--- src/rtl/traffic_light_pkg.sv ---
// Shared constants for the traffic light controller and its monitor:
// LED bit map, phase encodings, error-bit indices and the monitor FSM states.
package traffic_light_pkg;

    localparam int LED_NS_R    = 0;
    localparam int LED_NS_Y    = 1;
    localparam int LED_NS_G    = 2;
    localparam int LED_NS_LEFT = 3;
    localparam int LED_EW_R    = 4;
    localparam int LED_EW_Y    = 5;
    localparam int LED_EW_G    = 6;
    localparam int LED_EW_LEFT = 7;
    localparam int LED_NS_WALK = 8;
    localparam int LED_EW_WALK = 9;

    localparam logic [9:0] PAT_ALLRED  = 10'((1 << LED_NS_R) | (1 << LED_EW_R));
    localparam logic [9:0] PAT_NS_GO   = 10'((1 << LED_NS_G) | (1 << LED_EW_R) | (1 << LED_NS_WALK));
    localparam logic [9:0] PAT_NS_LEFT = 10'((1 << LED_NS_R) | (1 << LED_NS_LEFT) | (1 << LED_EW_R));
    localparam logic [9:0] PAT_NS_YEL  = 10'((1 << LED_NS_Y) | (1 << LED_EW_R));
    localparam logic [9:0] PAT_EW_GO   = 10'((1 << LED_NS_R) | (1 << LED_EW_G) | (1 << LED_EW_WALK));
    localparam logic [9:0] PAT_EW_LEFT = 10'((1 << LED_NS_R) | (1 << LED_EW_R) | (1 << LED_EW_LEFT));
    localparam logic [9:0] PAT_EW_YEL  = 10'((1 << LED_NS_R) | (1 << LED_EW_Y));

    localparam logic [2:0] PH_ALLRED  = 3'd0;
    localparam logic [2:0] PH_NS_GO   = 3'd1;
    localparam logic [2:0] PH_NS_LEFT = 3'd2;
    localparam logic [2:0] PH_NS_YEL  = 3'd3;
    localparam logic [2:0] PH_EW_GO   = 3'd4;
    localparam logic [2:0] PH_EW_LEFT = 3'd5;
    localparam logic [2:0] PH_EW_YEL  = 3'd6;
    localparam logic [2:0] PH_UNKNOWN = 3'd7;

    localparam int ERR_PATTERN = 0;
    localparam int ERR_SEQ     = 1;
    localparam int ERR_YELLOW  = 2;
    localparam int ERR_ALLRED  = 3;

    typedef enum logic [1:0] {
        S_INIT  = 2'd0,
        S_TRACK = 2'd1,
        S_FAULT = 2'd2
    } mon_state_t;

    function automatic logic legal_successor(input logic [2:0] from_ph,
                                             input logic [2:0] to_ph,
                                             input logic       allow_skip);
        case (from_ph)
            PH_ALLRED:  return (to_ph == PH_NS_GO) || (to_ph == PH_EW_GO);
            PH_NS_GO:   return (to_ph == PH_NS_LEFT) || (allow_skip && (to_ph == PH_NS_YEL));
            PH_NS_LEFT: return (to_ph == PH_NS_YEL);
            PH_NS_YEL:  return (to_ph == PH_ALLRED);
            PH_EW_GO:   return (to_ph == PH_EW_LEFT) || (allow_skip && (to_ph == PH_EW_YEL));
            PH_EW_LEFT: return (to_ph == PH_EW_YEL);
            PH_EW_YEL:  return (to_ph == PH_ALLRED);
            default:    return 1'b0;
        endcase
    endfunction

endpackage

--- src/rtl/tl_phase_decode.sv ---
// Exact-match decode of the 10-bit LED bus into a phase index; anything
// that is not one of the seven legal patterns decodes to PH_UNKNOWN.
module tl_phase_decode
    import traffic_light_pkg::*;
(
    input  logic [9:0] pattern,
    output logic [2:0] phase
);

    always_comb begin
        phase = PH_UNKNOWN;
        case (pattern)
            PAT_ALLRED:  phase = PH_ALLRED;
            PAT_NS_GO:   phase = PH_NS_GO;
            PAT_NS_LEFT: phase = PH_NS_LEFT;
            PAT_NS_YEL:  phase = PH_NS_YEL;
            PAT_EW_GO:   phase = PH_EW_GO;
            PAT_EW_LEFT: phase = PH_EW_LEFT;
            PAT_EW_YEL:  phase = PH_EW_YEL;
            default:     phase = PH_UNKNOWN;
        endcase
    end

endmodule

--- src/rtl/traffic_light_monitor.sv ---
// Passive checker of the CU light bus: tracks phase and dwell, and raises
// sticky errors for illegal patterns, bad ordering and short yellow/all-red.
module traffic_light_monitor
    import traffic_light_pkg::*;
#(
    parameter int DW              = 16,
    parameter int MIN_YELLOW      = 30,
    parameter int MIN_ALLRED      = 10,
    parameter int ALLOW_LEFT_SKIP = 1
) (
    input  logic          clk,
    input  logic          rst,
    input  logic [9:0]    light,
    input  logic          seq_check_en,
    input  logic          clr_err,
    output logic [2:0]    phase,
    output logic          phase_chg,
    output logic [DW-1:0] dwell,
    output logic [DW-1:0] last_dwell,
    output logic [3:0]    err_flags,
    output logic          err_any
);

    localparam logic [DW-1:0] MIN_YEL_C = DW'(MIN_YELLOW);
    localparam logic [DW-1:0] MIN_AR_C  = DW'(MIN_ALLRED);
    localparam logic          SKIP_OK   = (ALLOW_LEFT_SKIP != 0);

    function automatic logic [DW-1:0] sat_inc(input logic [DW-1:0] v);
        return (&v) ? v : v + DW'(1);
    endfunction

    mon_state_t    state, state_n;
    logic [9:0]    light_q;
    logic          vld_p0;
    logic [2:0]    dec_phase;
    logic [2:0]    phase_n;
    logic          chg_n;
    logic [DW-1:0] dwell_n, last_n;
    logic [3:0]    err_set, err_n;

    // Stage 0: register the bus; vld_p0 marks light_q as holding post-reset data
    always_ff @(posedge clk) begin
        if (!rst) begin
            light_q <= '0;
            vld_p0  <= 1'b0;
        end else begin
            light_q <= light;
            vld_p0  <= 1'b1;
        end
    end

    tl_phase_decode u_decode (
        .pattern (light_q),
        .phase   (dec_phase)
    );

    // Stage 1: FSM, dwell tracking and error detection on the decoded phase
    always_comb begin
        state_n = state;
        phase_n = phase;
        chg_n   = 1'b0;
        dwell_n = dwell;
        last_n  = last_dwell;
        err_set = '0;
        if (vld_p0) begin
            if (dec_phase == PH_UNKNOWN) begin
                err_set[ERR_PATTERN] = 1'b1;
                phase_n = PH_UNKNOWN;
                dwell_n = '0;
                chg_n   = (phase != PH_UNKNOWN);
                if (state == S_TRACK)
                    last_n = dwell;
                state_n = S_FAULT;
            end else if (state != S_TRACK) begin
                // Entry and re-sync: no ordering or dwell judgement on a phase never seen start
                phase_n = dec_phase;
                dwell_n = DW'(1);
                chg_n   = 1'b1;
                state_n = S_TRACK;
            end else if (dec_phase == phase) begin
                dwell_n = sat_inc(dwell);
            end else begin
                phase_n = dec_phase;
                dwell_n = DW'(1);
                last_n  = dwell;
                chg_n   = 1'b1;
                if (seq_check_en && !legal_successor(phase, dec_phase, SKIP_OK))
                    err_set[ERR_SEQ] = 1'b1;
                if (((phase == PH_NS_YEL) || (phase == PH_EW_YEL)) && (dwell < MIN_YEL_C))
                    err_set[ERR_YELLOW] = 1'b1;
                if ((phase == PH_ALLRED) && (dwell < MIN_AR_C))
                    err_set[ERR_ALLRED] = 1'b1;
            end
        end
        err_n = (err_flags & ~{4{clr_err}}) | err_set;
    end

    always_ff @(posedge clk) begin
        if (!rst) begin
            state      <= S_INIT;
            phase      <= PH_UNKNOWN;
            phase_chg  <= 1'b0;
            dwell      <= '0;
            last_dwell <= '0;
            err_flags  <= '0;
        end else begin
            state      <= state_n;
            phase      <= phase_n;
            phase_chg  <= chg_n;
            dwell      <= dwell_n;
            last_dwell <= last_n;
            err_flags  <= err_n;
        end
    end

    assign err_any = |err_flags;

endmodule

--- config.mk ---
export PLATFORM = ihp-sg13g2
export DESIGN_NAME = traffic_light_monitor
export DESIGN_NICKNAME = d
export VERILOG_FILES = /design/src/rtl/traffic_light_pkg.sv /design/src/rtl/tl_phase_decode.sv /design/src/rtl/traffic_light_monitor.sv
export SDC_FILE = /design/constraint.sdc
export NUM_CORES = 1
export LEC_CHECK = 0
export ABC_AREA = 1
export BUFFER_PORTS_ARGS = -buffer_cell sg13g2_buf_2
export CAP_MARGIN = 5
export CORE_ASPECT_RATIO = 0.6
export CORE_UTILIZATION = 40
export DETAILED_ROUTE_END_ITERATION = 12
export GPL_TIMING_DRIVEN = 0
export PLACE_DENSITY = 0.68
export SYNTH_ARGS = -nofsm -noshare
export SYNTH_HDL_FRONTEND = slang
export SYNTH_SLANG_ARGS = --single-unit
export TNS_END_PERCENT = 10
--- constraint.sdc ---
create_clock -name clk -period 2.55 [get_ports clk]
set_clock_uncertainty 0.05 [all_clocks]
set_input_delay 0.6375 -clock clk [delete_from_list [all_inputs] [get_ports clk]]
set_output_delay 0.6375 -clock clk [all_outputs]
set_load 0.05 [all_outputs]
==> impl.org, run 1 <==
** Layout
- Synthesis-to-finish area growth :: 22.6%
- Leaving out fill and tap cells, the most frequent cell in the layout is sg13g2_nand2_1.
- Fraction of the core area covered by cells at the end of the flow :: 50.6%
- Final standard cell count with taps included and fillers excluded :: 522
- Counting the fill cells in the layout gives about 800.
- Once layout is done, the placed cells without fillers occupy 6530 um^2.
- Net total in the final layout :: 535
- Count of antenna diodes in the layout :: 0
- Share of cells above drive strength 1 :: between 15 and 20%
- Most used cells in the layout excluding fill and tap cells :: sg13g2_nand2_1 (73), sg13g2_nor2_1 (63), sg13g2_inv_1 (58), sg13g2_buf_2 (56)

** Power
- Power density over cell area :: between 200 and 300 nW/um^2
- The analysis attributes to cell leakage a power of 422 nW.
- Across the VDD grid, the largest voltage drop is a little under 0.004 V.
- After layout, the design draws a total of 1.79 mW.

** Global route
- GRT Resource Usage Total :: 6.55%
- Entering global routing, the biggest net connects 9 pins.
- Number of global-route vias before repair :: 2,775
- Summed over all layers, the global routing overflow is 0.
- The first global-routing pass estimated 17,000 um of wire.
- The initial antenna violation count is 0.

** Timing
- After layout, the worst setup slack is approximately 190 ps.
- Setup repair after global routing left no endpoint under its margin.
- Final cycle utilization of the critical path :: 92.5%
- Worst slew pin tran :: 256 ps
- Pins over their fanout limit :: 0
- Hold_ws :: between 200 and 300 ps
- Final-layout setup total negative slack :: 0 ps
- Based on the critical path, the design can be clocked at up to 0.424 GHz.
- The clock period could shrink to ~2400 ps.
- # setup viols final :: 0
- The max-slew violation count came to 0.
- The worst pin sits at a relative slew slack of 89.8%.
- Count of endpoints failing hold in the final timing report :: 0

** Routing
- Initial drt markers :: 91
- First drt pass iteration count :: 4
- After detailed routing, the number of vias per cell comes to 5.32.
- Post-route antenna net violation count :: 0
- After detailed routing, the average wire length per cell comes to 21.1 um.
- After detailed routing, the number of remaining DRC violations is 0.
- For this block, the routed nets add up to 11,000 um of wire.
- Routed via count :: 2,778

** Setup path
- The worst register-to-register path begins at dwell[2].
- Traced cell by cell, the critical path runs through nand2_2 -> nor2_2 -> nand4_1 -> nor3_2 -> nand4_1 -> nor3_2 -> nand3_1 -> nand2_1 -> nand2_2 -> buf_4 -> buf_1 -> nand2_1 -> nor2b_2.
- Together, buffers and inverters on the worst path number 2.
- Endpoint type of the worst setup path :: flop
- The worst setup path is launched from a flop.
- The worst setup path is of the reg2reg kind.
- The slowest stage of the critical path is the sg13g2_dfrbpq_1 cell.
- Crit path launch :: dwell[2]
- Of all nets on the critical path, the largest fanout is 8.
- Maximum single-stage delay on the critical path :: 270 ps
- Family of cells with the greatest summed delay on the critical path :: simple AND/OR/NAND/NOR gates
- At the worst endpoint, the required time is approximately 2600 ps.
- Critical path data arrival time :: 2370 ps

** Synth
- A synthesized cell averages 13.7 um^2.
- In the synthesized netlist the dominant register cell turns out to be sg13g2_dfrbpq_1.
- In the synthesized netlist, the number of instances is 389.
- The share of the Yosys chip area taken by registers is 48.8%.
- After synthesis the netlist holds a flip-flop and latch count of 53.
- Summing every instance area after synthesis gives 5320 um^2.
- Counting distinct cell types in the post-synthesis netlist gives 25.
- Count of yosys warnings during synthesis :: 1

** Clock network
- CTS saw 53 sinks.
- In this run the number of H-tree levels came out at 3.
- Clock transition at the registers of the reported paths :: ~30 ps
- CTS tree :: built
- Insertion delay to the later sink of the worst-skew pair :: 180 ps
- The longest clock path from root to sink contains 2 buffers.
- Gates resized during post-CTS repair numbered 0.
- In this run the post-CTS setup repair buffer count came out at 0.
- Total of hold buffers inserted after clock tree synthesis :: 0
- Buffers inserted during clock tree synthesis total 9.
- Buffer cell driving the clock tree root :: sg13g2_buf_8

** Outcome
- Outcome :: finished, final reports clean

** Die
- After floorplanning, the core was divided into 23 placement rows.
- CORE AREA :: around 13,000 um^2
- Starting utilization of the core area :: 41.3%
- The die is 124 um tall.
- Die width :: 184 um
- # IOs :: between 50 and 60
- Tap insertion was completed with 0 tapcells.
- Die area :: 22,900 um^2

** Worst hold path
- The worst hold path begins at last_dwell[9].
- The path class of the tightest hold or removal check is reg2reg.

** Placed design
- Setup WS pre-CTS :: 260 ps
- Instance count after placement with tap cells included :: 506
- Placed instance area :: 6270 um^2
- Number of buffers inserted by port buffering :: 54
- The congestion estimate from routability-driven global placement came to 0.469.
- Post-DP HPWL :: 8710 um

** Flow run
- Max cap viols :: 0
cell usage after synthesis, types with 4 or more instances:
cell	instances	share of area, %
sg13g2_nor3_1	33	5.6
sg13g2_nand2_2	5	1.0
sg13g2_buf_1	8	1.1
sg13g2_inv_1	55	5.6
sg13g2_nor2b_1	5	0.85
sg13g2_xnor2_1	7	1.9
sg13g2_dfrbpq_1	53	49
sg13g2_nor2b_2	4	0.95
sg13g2_nor3_2	4	1.2
sg13g2_nor2_1	63	8.6
sg13g2_a21oi_1	20	3.4
sg13g2_nand2_1	73	10
sg13g2_nand4_1	7	1.4
sg13g2_nand3_1	28	4.8
sg13g2_o21ai_1	6	1.0
where the power goes:
part	total (mW)	internal, mW	switching (mW)
Sequential	1.17	1.15	0.0165
Combinational	0.148	0.0460	0.102
Clock	0.475	0.264	0.211
worst reg2reg max path, stage delays in order, from the launching register on:
cell and delay [ps]:
sg13g2_dfrbpq_1 270, sg13g2_nand2_2 110, sg13g2_nor2_2 100, sg13g2_nand4_1 240, sg13g2_nor3_2 200, sg13g2_nand4_1 270, sg13g2_nor3_2 180, sg13g2_nand3_1 140
sg13g2_nand2_1 80, sg13g2_nand2_2 140, sg13g2_buf_4 120, sg13g2_buf_1 160, sg13g2_nand2_1 70, sg13g2_nor2b_2 100
layout make-up:
| class | count | area (um^2) | share of cell area [%] |
|---|---|---|---|
| sequential | 53 | 2600 | 39.8 |
| multi-input combinational | 268 | 2320 | 35.5 |
| timing repair buffer | 69 | 599 | 9.17 |
| tie | 53 | 385 | 5.89 |
| inverter | 55 | 299 | 4.59 |
| clock buffer | 9 | 212 | 3.25 |
| buffer | 12 | 105 | 1.61 |
| clock inverter | 3 | 16.3 | 0.250 |
registers in the layout (all words and copies together), names as in the netlist:
register	flops
dwell	16
err_flags	4
last_dwell	16
light_q	10
phase	3
phase_chg	1
state	2
vld_p0	1
path summary, 6_finish.rpt:
check	to	slack, ps	cells past startpoint
max	dwell[6]	190	13
min	last_dwell[9]	260	2
min reg2reg	last_dwell[9]	260	2
max reg2reg	dwell[6]	190	13
cell families (layout without fill, tap and decap cells):
logic type	count (synthesis)	after routing	synth area share, %
and+or+nand+nor	231	231	36.3
buffers and inverters	67	148	7.60
DFF	53	53	48.8
AOI/OAI and AO/OA	30	30	5.31
xor gates and xnor gates	7	7	1.91
other	1	53	0.136
per-layer routing:
| metal | global-route usage, % | wire length [um] | up-vias |
|---|---|---|---|
| Metal5 | 0 | 9 | - |
| Metal4 | 0 | 215 | 2 |
| Metal3 | 12.1 | 5570 | 46 |
| Metal2 | 14.3 | 5240 | 1232 |
| Metal1 | - | - | 1498 |
(Power assumes the default switching activity.)
==> inputs of run 2 (changes only) <==
--- a/config.mk
+++ b/config.mk
@@ -6,13 +6,13 @@
 export NUM_CORES = 1
 export LEC_CHECK = 0
 export ABC_AREA = 1
-export BUFFER_PORTS_ARGS = -buffer_cell sg13g2_buf_2
 export CAP_MARGIN = 5
 export CORE_ASPECT_RATIO = 0.6
 export CORE_UTILIZATION = 40
 export DETAILED_ROUTE_END_ITERATION = 12
+export DONT_BUFFER_PORTS = 1
 export GPL_TIMING_DRIVEN = 0
-export PLACE_DENSITY = 0.68
+export PLACE_DENSITY = 0.57
 export SYNTH_ARGS = -nofsm -noshare
 export SYNTH_HDL_FRONTEND = slang
 export SYNTH_SLANG_ARGS = --single-unit
==> run 2 against run 1 <==
Sequential power about the same. Via count down 8.1%. Non-clock buffer count down 56. Critical endpoint unchanged. Highest routed layer is now Metal4.
==> impl.org, run 2 (synthesis gave the netlist of run 1 again) <==
** Global route
- GRT Resource Usage Total :: 6.58%
- Entering global routing, the biggest net connects 9 pins.
- The initial antenna violation count came to 0.
- Global-route wire length before repair :: between 15,000 and 20,000 um
- Overflow left after global routing :: 0
- Number of global-route vias before repair :: 2,635

** Timing
- Setup violations remaining at the end of the flow were counted as 0.
- Setup repair after global routing left no endpoint under its margin.
- Count of endpoints failing hold in the final timing report :: 0
- Final max-slew violation count :: 0
- The worst pin sits at a relative slew slack of 85.6%.
- The clock period could shrink to 2300 ps.
- At the pin with the least slew margin, the transition time is approximately 360 ps.
- Based on the critical path, the design can be clocked at up to 0.435 GHz.
- Final-layout setup total negative slack :: 0 ps
- Final cycle utilization of the critical path :: 90.1%
- Pins over their fanout limit :: 0

** Layout
- The library cell used most frequently in the layout, excluding fill and tap cells, is sg13g2_nand2_1.
- The post-route netlist has 7.08% of its cells at a drive strength greater than 1.
- Synthesis-to-finish area growth :: 13.3%
- Largest regs :: dwell x16, last_dwell x16, light_q x10
- Final standard cell count with taps included and fillers excluded :: 466
- Once layout is complete, the utilization of the core stands at 46.8%.
- In the layout the commonest cells are sg13g2_nand2_1 (73), sg13g2_nor2_1 (63), sg13g2_inv_1 (58), sg13g2_tiehi (53), sg13g2_dfrbpq_1 (49).
- Net total in the final layout :: 479
- The repair_antennas step left the layout with diodes totalling 0.

** Setup path
- Type of the setup path with the least slack :: reg2reg
- The endpoint identified for the worst register-to-register timing path is dwell[6].
- Launch instance of the worst register-to-register path :: dwell[3]
- Worst reg-to-reg path cell count :: 14
- STA classifies the critical path endpoint as a flop.
- In this run the worst setup path begins at dwell[3].
- Capturing element of the worst setup path :: dwell[6]
- Register-to-register path setup slack :: approximately 250 ps
- Required time reported for the critical path endpoint :: around 2600 ps
- Critical path data arrival time :: ~2300 ps
- Of all nets on the critical path, the largest fanout is 8.
- STA classifies the critical path startpoint as a flop.

** Routing
- Routed via count :: 2,552
- The count of nets left with antenna violations once routing finished came out at 0.
- DR DRC count :: 0
- Before antenna repair, the detailed router went through 4 iterations.
- In this run, the number of DRC markers left after iteration 0 of detailed routing was 68.
- Metal3 wirelength from detailed routing :: between 5000 and 6000 um
- Highest metal layer with signal wires :: Metal4
- After detailed routing, the Metal4 layer carries 146 um of wire.
- Post-Route WL :: between 10,000 and 15,000 um
- Detailed-route wire length per cell :: 22.8 um
- Length of routed wiring on Metal2 :: 4500 um
- Via-per-instance ratio :: 5.48

** Flow run
- Across the run, the number of max-cap violations was 0.

** Placed design
- Instance count after placement with tap cells included :: about 450
- Routability-driven placement finished with a final weighted congestion of 0.476.
- Port buffering added 0 buffers.
- Detailed placement ended at an HPWL of 8570 um.

** Power
- In this run the power spent charging and discharging nets is 0.318 mW.
- The share of total power dissipated in combinational logic is 5.5%.
- Leakage power summed over all cells :: about 450 nW
- VDD IR max :: 0.00500 V
- Per report_power, the clock group accounts for 26.5% of the total.
- Net switching is 18.0% of the power.
- Cell internal power was estimated by the tool at 1.45 mW.
- Total power of the final layout :: 1.76 mW
- Sequential group share of total power :: around two thirds
- Power density over cell area :: 292 nW/um^2

** Worst hold path
- The worst hold path belongs to the class reg2reg.
- Hold Path Depth :: 2

** Clock network
- Insertion delay to the later sink of the worst-skew pair :: between 150 and 200 ps
- H-tree depth reported by CTS :: 3
- TritonCTS built the clock tree.
- Buffer cell driving the clock tree root :: sg13g2_buf_8
- Clock tree synthesis inserted a total of 9 buffers.
- Clock transition at the registers of the reported paths :: 30 ps
- The tree built by TritonCTS fans out to 53 sinks.
- Maximum buffer depth of the clock tree :: 2
- For this design, the CTS-stage hold fixing added 0 buffers.

** Die
- # IOs :: 55
- After floorplanning, the core was divided into 23 placement rows.
- The region available for standard cell placement spans between 10,000 and 15,000 um^2.
- Die width :: between 150 and 200 um
- Die area :: between 20,000 and 25,000 um^2
- Across the placement rows, the number of tap cells is 0.
- Chip height :: about 120 um
- Starting utilization of the core area :: 41.3%

** Outcome
- Outcome :: finished, final reports clean
run 2: final cells by class:
class	instances	area, um^2
Inverter	55	299
Timing Repair Buffer	13	96.2
Buffer	12	105
Multi-Input combinational cell	268	2320
Fill cell	793	6860
Clock inverter	3	16.3
Tie cell	53	385
Sequential cell	53	2600
Clock buffer	9	212
run 2: metal layers:
layer   vias up  GRT usage (%)
Metal1     1385              -
Metal2     1144           12.9
Metal4        0              0
Metal3       23           13.3
Metal5        -              0
run 2: worst min-delay path by stage:
stage / from / to / slack (ps)
6_report: state[0] / state[0] / 300
2_1_floorplan: state[0] / state[0] / 260
3_5_place_dp: state[0] / state[0] / 290
4_1_cts: state[0] / state[0] / 300
3_3_place_gp: state[0] / state[0] / 290
5_1_grt: state[0] / state[0] / 310
run 2: power groups by stage:
stage	clock, mW	sequential, mW	combinational (mW)
after detailed placement	0	1.21	0.0954
after global routing	0.520	1.20	0.111
after global placement	0	1.21	0.0900
after CTS	0.486	1.20	0.0959
final	0.468	1.20	0.0965
after floorplan	0	1.20	0.0736
run 2: repair_timing:
| action | 4_1_cts | 5_1_grt |
|---|---|---|
| setup buffers | 0 | 2 |
| endpoints found under the setup margin | 0 | 13 |
| gates resized for setup | 0 | 4 |
run 2: metrics by stage:
| stage | hold slack, ps | setup WS, ps | area [um^2] |
|---|---|---|---|
| 5_1_grt | 311 | 8.65 | 6030 |
| 6_report | 299 | 252 | 6030 |
| 3_5_place_dp | 292 | 43.9 | 5780 |
| 2_1_floorplan | 262 | 657 | 5700 |
| 3_3_place_gp | 289 | 249 | 5700 |
| 4_1_cts | 299 | 16.8 | 6010 |
run 2: critical path, cell delays in order, from the launching register on:
cell             delay [ps]
sg13g2_dfrbpq_2         300
sg13g2_nand2_2          120
sg13g2_nor2_2           120
sg13g2_nand4_1          100
sg13g2_buf_2            130
sg13g2_nor3_2           130
sg13g2_nand4_1          230
sg13g2_nor3_2           170
sg13g2_nand3_1          140
sg13g2_nand2_1           90
sg13g2_nand2_2          130
sg13g2_buf_4            130
sg13g2_buf_1            170
sg13g2_nand2_1           70
sg13g2_nor2b_2          100
